### config.mk
export PLATFORM = ihp-sg13g2
export DESIGN_NAME = fetch_stage_flat
export DESIGN_NICKNAME = d
export VERILOG_FILES = /design/src/rtl/riscv_pkg.sv /design/src/rtl/fetch_stage_if.sv /design/src/rtl/fetch_stage.sv /design/src/flat_wrapper.sv
export SDC_FILE = /design/constraint.sdc
export NUM_CORES = 1
export LEC_CHECK = 0
export ABC_AREA = 1
export BUFFER_PORTS_ARGS = -buffer_cell sg13g2_buf_2
export CAP_MARGIN = 20
export CORE_ASPECT_RATIO = 0.5
export CORE_MARGIN = 18
export CORE_UTILIZATION = 44
export CTS_CLUSTER_DIAMETER = 150
export CTS_CLUSTER_SIZE = 5
export DETAILED_ROUTE_END_ITERATION = 10
export PLACE_DENSITY = 0.78
export SYNTH_ARGS = -nofsm -noshare
export SYNTH_HDL_FRONTEND = slang
export SYNTH_SLANG_ARGS = --single-unit
### constraint.sdc
create_clock -name clk -period 3.05 [get_ports clk]
set_input_delay 0.61 -clock clk [delete_from_list [all_inputs] [get_ports clk]]
set_output_delay 0.61 -clock clk [all_outputs]
set_load 0.01 [all_outputs]
### src/rtl/riscv_pkg.sv
// Shared RV32 front-end definitions: NOP encoding, fetch FSM states, decoder opcodes.
// No logic; constants and a small helper only.
// Imported by the fetch stage and by the decoder.
package riscv_pkg;

    // addi x0, x0, 0 -- what decode sees while nothing live is presented
    localparam logic [31:0] NOP_INSTR = 32'h0000_0013;

    // Major opcodes, instr[6:0], shared with the main decoder
    localparam logic [6:0] OPC_R      = 7'b011_0011;
    localparam logic [6:0] OPC_BRANCH = 7'b110_0011;
    localparam logic [6:0] OPC_LOAD   = 7'b000_0011;
    localparam logic [6:0] OPC_ALU_I  = 7'b001_0011;
    localparam logic [6:0] OPC_STORE  = 7'b010_0011;
    localparam logic [6:0] OPC_JAL    = 7'b110_1111;

    // IDLE: nothing outstanding; WAIT: response will be kept; DRAIN: response will be dropped
    typedef enum logic [1:0] {
        IDLE  = 2'd0,
        WAIT  = 2'd1,
        DRAIN = 2'd2
    } fetch_state_t;

    // Instructions are word aligned; redirect targets have their low two bits cleared
    function automatic logic [31:0] word_align(input logic [31:0] addr);
        return addr & 32'hFFFF_FFFC;
    endfunction

endpackage

### src/rtl/fetch_stage_if.sv
// Bundle between fetch, instruction memory, decode and the execute redirect path.
// Pure wiring, no latency.
// master = fetch stage; slave = memory/decode/execute environment.
interface fetch_stage_if;

    // instruction memory request/response
    logic        imem_req;
    logic [31:0] imem_addr;
    logic        imem_valid;
    logic [31:0] imem_rdata;

    // decode side
    logic        stall;
    logic        instr_valid;
    logic [31:0] instr;
    logic [31:0] pc_out;
    logic [31:0] pc_plus4;

    // execute redirect
    logic        redirect;
    logic [31:0] redirect_pc;

    modport master (
        output imem_req, imem_addr, instr_valid, instr, pc_out, pc_plus4,
        input  imem_valid, imem_rdata, stall, redirect, redirect_pc
    );

    modport slave (
        input  imem_req, imem_addr, instr_valid, instr, pc_out, pc_plus4,
        output imem_valid, imem_rdata, stall, redirect, redirect_pc
    );

endinterface

### src/rtl/fetch_stage.sv
// Instruction fetch: PC, single-outstanding imem reads, word+PC presented to decode.
// Latency: request cycle N -> instr_valid at N+2 with a 1-cycle memory; 1 instr/cycle sustained.
// Backpressure: stall freezes the output, one extra response parks in a skid entry, issue stops until it drains.
module fetch_stage
    import riscv_pkg::*;
#(
    parameter logic [31:0] RESET_PC = 32'h0000_0000
) (
    input  logic clk,
    input  logic rst_n,
    fetch_stage_if.master fi
);

    fetch_state_t state;
    logic [31:0]  fpc;
    logic [31:0]  req_pc;

    logic         out_valid;
    logic [31:0]  out_instr;
    logic [31:0]  out_pc;

    logic         buf_valid;
    logic [31:0]  buf_instr;
    logic [31:0]  buf_pc;

    logic         consume;
    logic         slot_free;
    logic         resp;
    logic         issue;

    // Handshake terms; issue is gated by rst_n so no request leaves while reset is held
    always_comb begin
        consume   = out_valid && !fi.stall;
        slot_free = !out_valid || consume;
        resp      = (state == WAIT) && fi.imem_valid;
        issue     = rst_n && !fi.redirect && !buf_valid &&
                    ((state == IDLE) || (resp && slot_free));
    end

    assign fi.imem_req    = issue;
    assign fi.imem_addr   = fpc;
    assign fi.instr_valid = out_valid;
    assign fi.instr       = out_instr;
    assign fi.pc_out      = out_pc;
    assign fi.pc_plus4    = out_pc + 32'd4;

    // FSM, PC, output slot and skid entry; redirect overrides every other update
    always_ff @(posedge clk or negedge rst_n) begin
        if (!rst_n) begin
            state     <= IDLE;
            fpc       <= RESET_PC;
            req_pc    <= 32'd0;
            out_valid <= 1'b0;
            out_instr <= NOP_INSTR;
            out_pc    <= 32'd0;
            buf_valid <= 1'b0;
            buf_instr <= NOP_INSTR;
            buf_pc    <= 32'd0;
        end else if (fi.redirect) begin
            out_valid <= 1'b0;
            buf_valid <= 1'b0;
            fpc       <= word_align(fi.redirect_pc);
            case (state)
                // response already here: drop it; otherwise it must be drained
                WAIT:    state <= fi.imem_valid ? IDLE : DRAIN;
                // the old request is still owed a response; if it lands now it is the one being drained
                DRAIN:   state <= fi.imem_valid ? IDLE : DRAIN;
                default: state <= IDLE;
            endcase
        end else begin
            // decode took the current word: refill from the skid entry, or empty the slot
            if (consume) begin
                if (buf_valid) begin
                    out_instr <= buf_instr;
                    out_pc    <= buf_pc;
                    buf_valid <= 1'b0;
                end else if (!resp) begin
                    out_valid <= 1'b0;
                end
            end

            case (state)
                IDLE: begin
                    if (issue) state <= WAIT;
                end
                WAIT: begin
                    if (fi.imem_valid) begin
                        if (slot_free) begin
                            out_valid <= 1'b1;
                            out_instr <= fi.imem_rdata;
                            out_pc    <= req_pc;
                        end else begin
                            buf_valid <= 1'b1;
                            buf_instr <= fi.imem_rdata;
                            buf_pc    <= req_pc;
                        end
                        state <= issue ? WAIT : IDLE;
                    end
                end
                DRAIN: begin
                    // stale data from before the redirect; nothing issues this cycle
                    if (fi.imem_valid) state <= IDLE;
                end
                default: state <= IDLE;
            endcase

            if (issue) begin
                req_pc <= fpc;
                fpc    <= fpc + 32'd4;
            end
        end
    end

endmodule

### src/flat_wrapper.sv
// flat-port wrapper written by rule: the top's interface ports become plain ports
module fetch_stage_flat import riscv_pkg::*;
#(
    parameter logic [31:0] RESET_PC = 32'h0000_0000
)
  (clk, rst_n, fi_imem_req, fi_imem_addr, fi_instr_valid, fi_instr, fi_pc_out, fi_pc_plus4, fi_imem_valid, fi_imem_rdata, fi_stall, fi_redirect, fi_redirect_pc);
  fetch_stage_if fi_i ();
  input  logic clk;
  input  logic rst_n;
  output wire logic [$bits(fi_i.imem_req)-1:0] fi_imem_req;
  output wire logic [$bits(fi_i.imem_addr)-1:0] fi_imem_addr;
  output wire logic [$bits(fi_i.instr_valid)-1:0] fi_instr_valid;
  output wire logic [$bits(fi_i.instr)-1:0] fi_instr;
  output wire logic [$bits(fi_i.pc_out)-1:0] fi_pc_out;
  output wire logic [$bits(fi_i.pc_plus4)-1:0] fi_pc_plus4;
  input wire logic [$bits(fi_i.imem_valid)-1:0] fi_imem_valid;
  input wire logic [$bits(fi_i.imem_rdata)-1:0] fi_imem_rdata;
  input wire logic [$bits(fi_i.stall)-1:0] fi_stall;
  input wire logic [$bits(fi_i.redirect)-1:0] fi_redirect;
  input wire logic [$bits(fi_i.redirect_pc)-1:0] fi_redirect_pc;
  assign fi_imem_req = fi_i.imem_req;
  assign fi_imem_addr = fi_i.imem_addr;
  assign fi_instr_valid = fi_i.instr_valid;
  assign fi_instr = fi_i.instr;
  assign fi_pc_out = fi_i.pc_out;
  assign fi_pc_plus4 = fi_i.pc_plus4;
  assign fi_i.imem_valid = fi_imem_valid;
  assign fi_i.imem_rdata = fi_imem_rdata;
  assign fi_i.stall = fi_stall;
  assign fi_i.redirect = fi_redirect;
  assign fi_i.redirect_pc = fi_redirect_pc;
  fetch_stage #(.RESET_PC(RESET_PC)) u_core (.clk(clk), .rst_n(rst_n), .fi(fi_i));
endmodule
* Word level (Yosys, flattened, before mapping)
Index checks and enable logic that the tools add are counted.
Storage, ports and cells: register bits 196, bits of input ports 69, output and inout port bits 130, logic and storage cells 68
Cells by class: add/sub/neg operators 2, equal/unequal tests 5, multiplexer cells 32, bitwise gates (word level) 2, reductions and logical operators 18
Operators with widths (count):
- 2-to-1 mux 32 bit | 12
- adder 32 x 3 -> 32 bit (second input constant) | 2
- 2-to-1 mux 1 bit | 13
- 2-to-1 mux 2 bit | 6
- logical AND 1 bit | 6
- inequality test 3 bit (second input constant) | 2
- case mux 2 bit (3 select lines) | 1
- logical NOT 1 bit | 4
- AND reduction 4 bit | 1
- inequality test 3 x 2 -> 1 bit (second input constant) | 1
- AND reduction 3 bit | 1
- equality test 2 x 1 -> 1 bit (second input constant) | 1
- equality test 2 bit (second input constant) | 1
- logical NOT 2 bit | 1
- logical OR 1 bit | 2
- inverter 1 bit | 2
- AND reduction 2 bit | 1
- nonzero test 2 bit | 1
- OR reduction 2 bit | 1

* Depth between registers and ports, before layout
Gate-level depths: netlist (run 1).
depth after elaboration 10, gate-level depth with buffers 15, depth with buffers taken out 14

* Worst setup path after synthesis (run 1)
OpenSTA, ideal clock, no wires.
path type register -> output, start reg u_core.out_pc[2], in the netlist u_core.fi.pc_out[2], end out fi_pc_plus4[29], arrival time 2.086 ns, setup slack 0.354 ns, cell stages (with the launch flop) 15, cell sequence dfrbpq_1 -> nand2_2 -> nor3_2 -> nand4_1 -> nor3_2 -> nand4_1 -> buf_4 -> nor3_2 -> nand4_1 -> nor3_2 -> nand4_1 -> buf_4 -> nor3_2 -> nand2_1 -> xnor2_1
On the way: longest elaborated chain between the ends 1
Ends and longest elaborated chain:
- start, declared | RTL line fetch_stage.sv:20 | logic [31:0] out_pc;
- start signal, assigned | RTL line fetch_stage.sv:75 | out_pc <= buf_pc;
- start signal, assigned | RTL line fetch_stage.sv:91 | out_pc <= req_pc;
- adder 32 x 3 -> 32 bit | RTL line fetch_stage.sv:45 | assign fi.pc_plus4 = out_pc + 32'd4;
- end, declared | RTL line flat_wrapper.sv:15 | output wire logic [$bits(fi_i.pc_plus4)-1:0] fi_pc_plus4;
Every way passes these cells.

* Final worst setup path (run 1)
start reg u_core.out_pc[4], in the netlist u_core.fi.pc_out[4], end out fi_pc_plus4[10]
Same word-level chain as after synthesis.

==> results of run 1 <==
==> synthesized netlist by cell type <==
cell | n | share of area
inv_1 | 117 | 0.039
buf_2 | 1 | 0.00055
mux2_1 | 35 | 0.038
nor2b_1 | 10 | 0.0055
a21oi_1 | 11 | 0.0060
a21o_1 | 1 | 0.00077
nand3b_1 | 1 | 0.00077
dfrbpq_1 | 190 | 0.56
xnor2_1 | 25 | 0.022
nor2_1 | 18 | 0.0079
nor3_2 | 10 | 0.0099
or2_1 | 1 | 0.00055
xor2_1 | 1 | 0.00088
buf_4 | 2 | 0.0018
buf_1 | 69 | 0.030
and3_1 | 1 | 0.00077
nand2_1 | 170 | 0.075
nand4_1 | 10 | 0.0066
a221oi_1 | 1 | 0.00088
nand2_2 | 2 | 0.0013
nand2b_1 | 8 | 0.0044
a22oi_1 | 18 | 0.012
nor3_1 | 5 | 0.0027
nand3_1 | 88 | 0.048
tielo | 1 | 0.00044
and2_1 | 5 | 0.0027
o21ai_1 | 216 | 0.12
==> layout make-up <==
cell class,count,area (um2)
Fill cell,1971,16700
Clock buffer,49,1500
Sequential cell,190,9310
Multi-Input combinational cell,637,6050
Timing Repair Buffer,358,2960
Clock inverter,2,10.9
Inverter,117,644
Tie cell,2,14.5
==> per-layer routing <==
layer	vias up	part of all wire	GRT usage
Metal1	4204	-	-
Metal2	3807	0.57	0.240
Metal3	300	0.37	0.114
Metal4	2	0.055	0.000797
Metal5	-	0.00014	0
==> stage by stage <==
stage / setup slack, ns / instances
global placement: 0.314 / 1258
global route: -0.205 / 1355
CTS: -0.0829 / 1337
floorplan: 0.354 / 1018
detailed placement: 0.195 / 1258
finish: -0.0458 / 1355
==> repair_timing <==
action                                  4_1_cts  5_1_grt
gates resized for setup                       5        9
endpoints found under the setup margin        8       14
pin swaps                                    11       13
setup buffers                                30       25
==> kinds of logic (layout without fill, tap and decap cells) <==
kind of cell | Yosys count | after routing | synth area share
flip-flops | 190 | 190 | 0.563
AND/OR/NAND/NOR | 329 | 329 | 0.166
multiplexers | 35 | 35 | 0.0384
other | 1 | 2 | 0.000439
buffers and inverters | 189 | 526 | 0.0711
AO/OA/AOI/OAI | 247 | 247 | 0.138
XOR/XNOR | 26 | 26 | 0.0228
==> state kept, by name, indices dropped and copies added, names as in the netlist <==
| name | flops |
|---|---|
| u_core.req_pc | 30 |
| u_core.state | 2 |
| u_core.fi.instr_valid | 1 |
| u_core.buf_pc | 30 |
| u_core.buf_instr | 32 |
| u_core.buf_valid | 1 |
| u_core.fi.instr | 32 |
| u_core.fi.pc_out | 32 |
| u_core.fi.imem_addr | 30 |
==> worst register-to-register path, stage delays in order, from the launching register on <==
cell	delay [ns]
dfrbpq_1	0.22
nand2_2	0.11
nor3_2	0.14
nand4_1	0.29
nor3_2	0.20
nand4_1	0.29
nor3_2	0.21
nand4_1	0.25
nor3_2	0.18
nand3_1	0.29
nor2_1	0.15
nand2_1	0.10
nand2b_1	0.05
nand3_1	0.09
nand2_1	0.04
==> power groups by stage <==
stage / clock, mW / sequential (mW) / combinational (mW)
final: 2.33 / 4.04 / 0.916
after global routing: 2.45 / 4.07 / 1.01
after CTS: 2.34 / 4.03 / 0.911
after detailed placement: 0 / 4.06 / 0.896
after global placement: 0 / 4.05 / 0.875
after floorplan: 0 / 4.05 / 0.433
==> path summary, 6_finish.rpt <==
path,end,depth (start not counted)
worst min register to register,u_core.fi.pc_out[1],1
max in group asynchronous,u_core.fi.pc_out[5],6
min in group asynchronous,u_core.fi.pc_out[15],2
worst max register to register,u_core.fi.imem_addr[28],14
worst min-delay path,u_core.fi.pc_out[1],1
worst max-delay path,fi_pc_plus4[10],23
==> reports/qor.yml, run 1 <==
min_path:
  hp-start: "u_core.fi.pc_out[1]"
  min_path_type: "register to register"
worst_setup_path:
  arrival_ns: 2.49
  crit_fanout: 3
  path_cells: "inv_4 -> nor3_2 -> nand4_1 -> buf_1 -> buf_1 -> buf_1 -> buf_1 -> buf_1 -> buf_1 -> buf_1 -> buf_1 -> buf_1 -> buf_1 -> buf_1 -> buf_1 -> buf_1 -> buf_1 -> buf_1 -> buf_1 -> buf_2 -> o21ai_1 -> nor2b_2 -> buf_2"
  slowest_delay_ns: 0.21
  cpMostUsedCell: "buf_1"
  critical_path_buf_inv_count: 19
  crit_type: "register to output pin"
  cp_top_family: "buffers and inverters"
  crit_required_ns: 2.44
  worstReg2RegStart: "u_core.fi.imem_addr[3]"
  end_kind: "output pin"
  cpMaxStageDelayCell: "dfrbpq_2"
  critical_path.startpoint: "u_core.fi.pc_out[4]"
  crit_path_start_kind: "register"
  reg2reg_slack_ns: 0.31
die:
  dieWidth_um: 310
  core_area_um2: 37200
  die_h_um: 173
  die_area_um2: 53700
  num_rows: 36
  ios: 199
  start_util: 0.444
  tapCellCount: 0
layout:
  final_cell_mix: "216 x o21ai_1, 202 x buf_2, 187 x dfrbpq_1"
  area.growth.synth_to_final_pct: 24.0
  final_common_cell: "o21ai_1"
  post-route-util: 0.551
  diodes: 0
  fin_area_um2: 20500
  finalNetCount: 1424
  drive_gt1_frac: 0.201
clocking:
  clk_pin_slew_worst_paths_ns: 0.03
  clk_path_buf_depth: 3
  clock_sinks: 190
  numCtsBuffers: 49
  cts-htree-levels: 5
  ctsHoldBuffers: 0
  cts_tree: "done"
  root_buffer: "buf_8"
  clk_latency_ns: 0.37
grt:
  grt_pass1_vias: 7835
  grtUsageTotal: 0.0852
  grt_antenna_before_repair: 0
  overflow: 0
  grt_first_pass_wirelength_um: 55200
  grt_max_degree: 17
power_and_ir_drop:
  fin_total_pwr_mw: 7.28
  seqPwrFrac: 0.555
  netSwitchingFraction: 0.201
  p_comb_frac: 0.126
  max-vdd-ir-drop_mv: 7.19
  switchingPower_mw: 1.47
  power_frac_clock: 0.320
  p_int_mw: 5.81
  p_per_area_nw_per_um2: 355
  power_leakage_nw: 1190
synth:
  netlist_instances: 1017
  syn_area_um2: 16500
  synth.distinct_cells: 27
  postSynthAreaPerCell_um2: 16.3
  yosysWarnings: 1
  ys_seq_elements: 190
  seq_area_frac_synth: 0.563
detailed_routing:
  metal3WireLength_um: 13400
  final_antenna_net_count: 0
  drt_iter0_drc: 489
  metal4WireLength_um: 2020
  vias: 8313
  wl_per_cell_um: 26.8
  wl_metal2_um: 20900
  drt_first_pass_iters: 5
  finalWirelength_um: 36400
  post-route-drc-count: 0
  vias_per_cell: 6.14
run_status:
  violations: "max-fanout violations, negative setup slack"
  status: "complete, but fails checks"
timing:
  skew_ns: 0.00849
  hold_ws_ns: 0.292
  tightest_slew_ns: 0.434
  rsz0062_at_grt: "true"
  fmax_ghz: 0.323
  hold_viol: 0
  setup_violations: 1
  drv_fanout: 1
  slew_viol_final: 0
  relSlewSlack: 0.827
  period_needed_ns: 3.10
  tns_ns: -0.0458
  setup_ws_ns: -0.0458
  period_share: 1.02
flow_run:
  maxCapViolCount: 0
placed_design:
  dpl.hpwl_um: 27300
  place_congestion: 0.477
  place_area_um2: 18600
  port_buffers: 194
No activity file was read; power rests on OpenSTA's default activity.
==> run 2: changes to the inputs <==
ABC_AREA = default   (was 1)
GPL_TIMING_DRIVEN = 0   (was default)
PLACE_DENSITY = 0.79   (was 0.78)
==> run 2 against run 1 <==
The flow finishes with violations (max-fanout violations); first-iteration DRC count is 5.3% higher; utilization is 0.96 points higher; design area is 2.3% lower; clock-buffer cell count stayed put; non-clock buffer count is 6 lower; sequential power is 4% higher; hold slack worse by 0.010 ns; die area is 2.0% lower; total power is 2.8% higher; critical endpoint is now fi_imem_req; largest power group unchanged; highest routed layer unchanged.
==> reports/qor.yml, run 2 <==
worst_setup_path:
  critical_path_buf_inv_count: 7
  cpMostUsedCell: "buf_1"
  crit_type: "primary input to output pin"
  path_cells: "buf_2 -> buf_1 -> buf_1 -> buf_1 -> buf_1 -> nor2b_1 -> nand2b_1 -> nor3_2 -> buf_2 -> buf_2"
  crit_path_start_kind: "primary input"
  cp_top_family: "buffers and inverters"
  slowest_delay_ns: 0.24
  arrival_ns: 2.28
  crit_required_ns: 2.44
  crit_fanout: 8
  end_kind: "output pin"
  cpMaxStageDelayCell: "buf_1"
  critical_path.startpoint: "rst_n"
  worstReg2RegStart: "u_core.state[1]"
timing:
  period_share: 0.947
  rsz0062_at_grt: "false"
  slew_viol_final: 0
  tightest_slew_ns: 0.375
  skew_ns: 0.00680
  period_needed_ns: 2.89
  hold_viol: 0
  fmax_ghz: 0.346
  setup_ws_ns: 0.161
  drv_fanout: 1
  setup_violations: 0
  tns_ns: 0
  relSlewSlack: 0.850
placed_design:
  dpl.hpwl_um: 30300
  place_worst_setup_slack_ns: 0.176
  place_congestion: 0.479
  port_buffers: 193
synth:
  seq_area_frac_synth: 0.577
  yosys-top-cells-area: "dfrbpq_1 58%, mux2_1 10%, o21ai_1 5.2%, nand2_1 4.9%, a22oi_1 4.2%"
  synth_common_cells: "190 x dfrbpq_1, 110 x nand2_1, 92 x o21ai_1, 90 x mux2_1, 63 x a22oi_1"
  synth_top_area_frac: 0.577
  yosysMostFrequentCell: "dfrbpq_1"
  netlist_instances: 819
  yosys.area.top_type: "dfrbpq_1"
  synth.distinct_cells: 31
  synthFlopType: "dfrbpq_1"
  postSynthAreaPerCell_um2: 19.7
  ys_seq_elements: 190
  syn_area_um2: 16100
  yosysWarnings: 1
layout:
  drive_gt1_frac: 0.249
  final_common_cell: "buf_2"
  diodes: 0
  finalNetCount: 1218
  area.growth.synth_to_final_pct: 24.1
  fillers: 1834
  final_cell_mix: "226 x buf_2, 190 x dfrbpq_1, 122 x buf_1"
clocking:
  numCtsBuffers: 49
  ctsHoldBuffers: 0
  cts_tree: "done"
  clk_latency_ns: 0.37
  cts-htree-levels: 5
  clk_path_buf_depth: 3
  root_buffer: "buf_8"
  clk_pin_slew_worst_paths_ns: 0.03
  clock_sinks: 190
  postCtsSetupRepairBufs: 0
  cts_resized: 0
detailed_routing:
  finalWirelength_um: 38400
  final_antenna_net_count: 0
  vias_per_cell: 6.77
  wl_per_cell_um: 33.4
  post-route-drc-count: 0
  vias: 7780
  drt_iter0_drc: 515
  drt_first_pass_iters: 5
run_status:
  violations: "max-fanout violations"
  status: "complete, but fails checks"
grt:
  grt_pass1_vias: 7723
  grtUsageTotal: 0.0947
  grt_max_degree: 17
  grt_antenna_before_repair: 0
  grt_first_pass_wirelength_um: 57800
  overflow: 0
die:
  num_rows: 35
  start_util: 0.452
  die_h_um: 171
  core_area_um2: 35800
  dieWidth_um: 307
  tapCellCount: 0
  die_area_um2: 52600
  ios: 199
min_path:
  hp-start: "u_core.fi.instr[10]"
  min_path_type: "register to register"
power_and_ir_drop:
  switchingPower_mw: 1.54
  max-vdd-ir-drop_mv: 6.74
  power_leakage_nw: 1130
  p_int_mw: 5.94
  netSwitchingFraction: 0.206
  p_per_area_nw_per_um2: 373
  p_comb_frac: 0.127
  power_frac_clock: 0.312
  seqPwrFrac: 0.560
flow_run:
  maxCapViolCount: 0
## run 2: cell types whose count changed in the layout (fill, tap and decap cells not counted), moves of 34 or more
cell / before / now
a22oi_1: 18 / 63
inv_1: 117 / 22
nand3_1: 88 / 20
o21ai_1: 216 / 92
mux2_1: 35 / 90
nand2_1: 168 / 110
buf_1: 156 / 122
## run 2: cells by family (layout without fill, tap and decap cells)
family,Yosys count,after routing,synth area share
other,1,2,0.000450
buffers and inverters,94,423,0.0472
DFF,190,190,0.577
and+or+nand+nor,223,223,0.124
xor gates and xnor gates,58,58,0.0522
muxes,90,90,0.101
AOI/OAI and AO/OA,163,163,0.0988
## run 2: stage by stage
step                      std cells  hold WS, ns  utilization  power, mW  area, um2
final                          1149        0.281        0.560       7.48      20000
after global routing           1149        0.300        0.560       7.72      20000
after CTS                      1149        0.286        0.560       7.49      20000
after detailed placement       1098        0.278        0.518       5.17      18500
after global placement         1013        0.271        0.501       5.12      17900
after floorplan                 820        0.263            -       4.58      16200
## run 2: power groups by stage
stage	Sequential [mW]	Combinational, mW	Clock (mW)
6_report	4.19	0.954	2.34
5_1_grt	4.23	1.04	2.45
3_5_place_dp	4.21	0.955	0
4_1_cts	4.19	0.962	2.34
3_3_place_gp	4.22	0.905	0
2_1_floorplan	4.18	0.401	0
## run 2: routing by layer
metal | vias up | GRT usage | wire length [um]
Metal1 | 3702 | - | -
Metal2 | 3728 | 0.257 | 20900
Metal3 | 346 | 0.134 | 15000
Metal4 | 4 | 0.00343 | 2460
Metal5 | - | 0 | 13
## run 2: layout make-up
type,count,area [um2],share of cell area
sequential,190,9310,0.465
multi-input combinational,534,6070,0.303
timing repair buffer,278,2370,0.118
clock buffer,49,1500,0.0751
buffer,74,653,0.0326
inverter,20,109,0.00543
tie,2,14.5,0.000725
clock inverter,2,10.9,0.000543
## run 2: path summary, 6_finish.rpt
path,end,slack (ns),depth (start not counted)
setup / recovery,fi_imem_req,0.16,10
max in group asynchronous,u_core.buf_instr[21],1.55,5
hold reg to reg,u_core.fi.instr[10],0.28,2
min in group asynchronous,u_core.fi.pc_out[1],0.64,2
setup reg to reg,u_core.buf_pc[4],1.00,8
hold / removal,u_core.fi.instr[10],0.28,2
## run 2: worst register-to-register path, stage by stage (launching register included)
cell      delay, ns
dfrbpq_1       0.17
buf_2          0.10
nand3b_1       0.19
nor3_1         0.35
buf_2          0.20
buf_1          0.24
buf_2          0.20
buf_1          0.26
mux2_1         0.22
==> run 3: changes to the inputs <==
CORE_ASPECT_RATIO = 1.1   (was 0.5)
==> run 3 against run 2 <==
The run still ends with max-fanout violations unresolved; clock power barely moved; critical path type unchanged; via count fell by 6.7%; maximum frequency rose by 5.2%; largest power group unchanged; sequential power barely moved; largest cell class unchanged.
==> reports/qor.yml, run 3 (synthesis results as in run 2) <==
die:
  dieWidth_um: 219
  core_area_um2: 35800
  tapCellCount: 0
  die_h_um: 237
  die_area_um2: 51800
  num_rows: 52
  ios: 199
  start_util: 0.451
layout:
  final_common_cell: "buf_2"
  fillers: 1889
  area.growth.synth_to_final_pct: 24.1
  drive_gt1_frac: 0.249
  diodes: 0
  final_cell_mix: "226 x buf_2, 190 x dfrbpq_1, 121 x buf_1"
  post-route-util: 0.560
  fin_area_um2: 20000
  finalNetCount: 1217
detailed_routing:
  wl_per_cell_um: 32.1
  finalWirelength_um: 36800
  final_antenna_net_count: 0
  vias: 7260
  drt_iter0_drc: 440
  metal4WireLength_um: 1020
  wl_metal2_um: 18700
  metal3WireLength_um: 17100
  drt_first_pass_iters: 4
  vias_per_cell: 6.32
  post-route-drc-count: 0
timing:
  setup_ws_ns: 0.305
  setup_violations: 0
  rsz0062_at_grt: "false"
  fmax_ghz: 0.364
  period_share: 0.900
  drv_fanout: 1
  hold_viol: 0
  slew_viol_final: 0
  period_needed_ns: 2.75
  relSlewSlack: 0.875
  skew_ns: 0.00957
  tightest_slew_ns: 0.312
  tns_ns: 0
clocking:
  cts_tree: "done"
  cts_resized: 0
  numCtsBuffers: 49
  clk_path_buf_depth: 3
  clk_latency_ns: 0.38
  cts-htree-levels: 5
  postCtsSetupRepairBufs: 0
  clock_sinks: 190
  clk_pin_slew_worst_paths_ns: 0.03
  ctsHoldBuffers: 0
  root_buffer: "buf_8"
grt:
  overflow: 0
  grtUsageTotal: 0.0948
  grt_antenna_before_repair: 0
  grt_pass1_vias: 7616
  grt_first_pass_wirelength_um: 55500
  grt_max_degree: 17
min_path:
  min_path_type: "register to register"
worst_setup_path:
  end_kind: "output pin"
  arrival_ns: 2.14
  crit_required_ns: 2.44
  crit_fanout: 8
  crit_type: "primary input to output pin"
  crit_path_start_kind: "primary input"
placed_design:
  place_worst_setup_slack_ns: 0.285
  port_buffers: 193
  place_area_um2: 18500
  dpl.hpwl_um: 29100
  place_congestion: 0.530
run_status:
  violations: "max-fanout violations"
  status: "complete, but fails checks"
flow_run:
  maxCapViolCount: 0
power_and_ir_drop:
  fin_total_pwr_mw: 7.45
  power_leakage_nw: 1120
  p_per_area_nw_per_um2: 372
  max-vdd-ir-drop_mv: 7.35
[run 3: critical path, cell delays in order]
cell and delay (ns):
buf_2 0.09, buf_1 0.16, buf_1 0.19, buf_1 0.24, nor2b_1 0.19, nand2b_1 0.18, nor3_2 0.23, buf_2 0.16
buf_2 0.09
[run 3: cell type report]
type	instances	area [um2]	share of cell area
Sequential cell	190	9310	0.465
Timing Repair Buffer	277	2360	0.118
Buffer	74	653	0.0326
Multi-Input combinational cell	534	6070	0.303
Inverter	20	109	0.00544
Clock inverter	2	10.9	0.000544
Tie cell	2	14.5	0.000725
Clock buffer	49	1500	0.0751
[run 3: metrics by stage]
| step | instances | hold slack [ns] |
|---|---|---|
| 2_1_floorplan | 820 | 0.263 |
| 3_3_place_gp | 1013 | 0.271 |
| 3_5_place_dp | 1097 | 0.275 |
| 4_1_cts | 1148 | 0.283 |
| 5_1_grt | 1148 | 0.299 |
| 6_report | 1148 | 0.282 |
[run 3: report_power, final]
group | switching [mW] | internal, mW | total (mW)
sequential | 0.259 | 3.92 | 4.18
combinational | 0.477 | 0.458 | 0.936
clock | 0.776 | 1.56 | 2.33
[run 3: path summary, 6_finish.rpt]
path | from | slack [ns] | cells past startpoint | end
max in group asynchronous | rst_n | 1.59 | 5 | u_core.buf_instr[18]
max reg2reg | u_core.state[1] | 1.14 | 8 | u_core.buf_instr[27]
min | u_core.fi.instr[15] | 0.28 | 2 | u_core.fi.instr[15]
min in group asynchronous | rst_n | 0.78 | 3 | u_core.req_pc[28]
max | rst_n | 0.30 | 9 | fi_imem_req
min reg2reg | u_core.fi.instr[15] | 0.28 | 2 | u_core.fi.instr[15]
[run 3: layer usage]
metal,global-route usage,part of all wire,vias up
Metal1,-,-,3708
Metal2,0.233,0.51,3376
Metal5,0,0.00095,-
Metal4,0.00164,0.028,2
Metal3,0.154,0.46,174
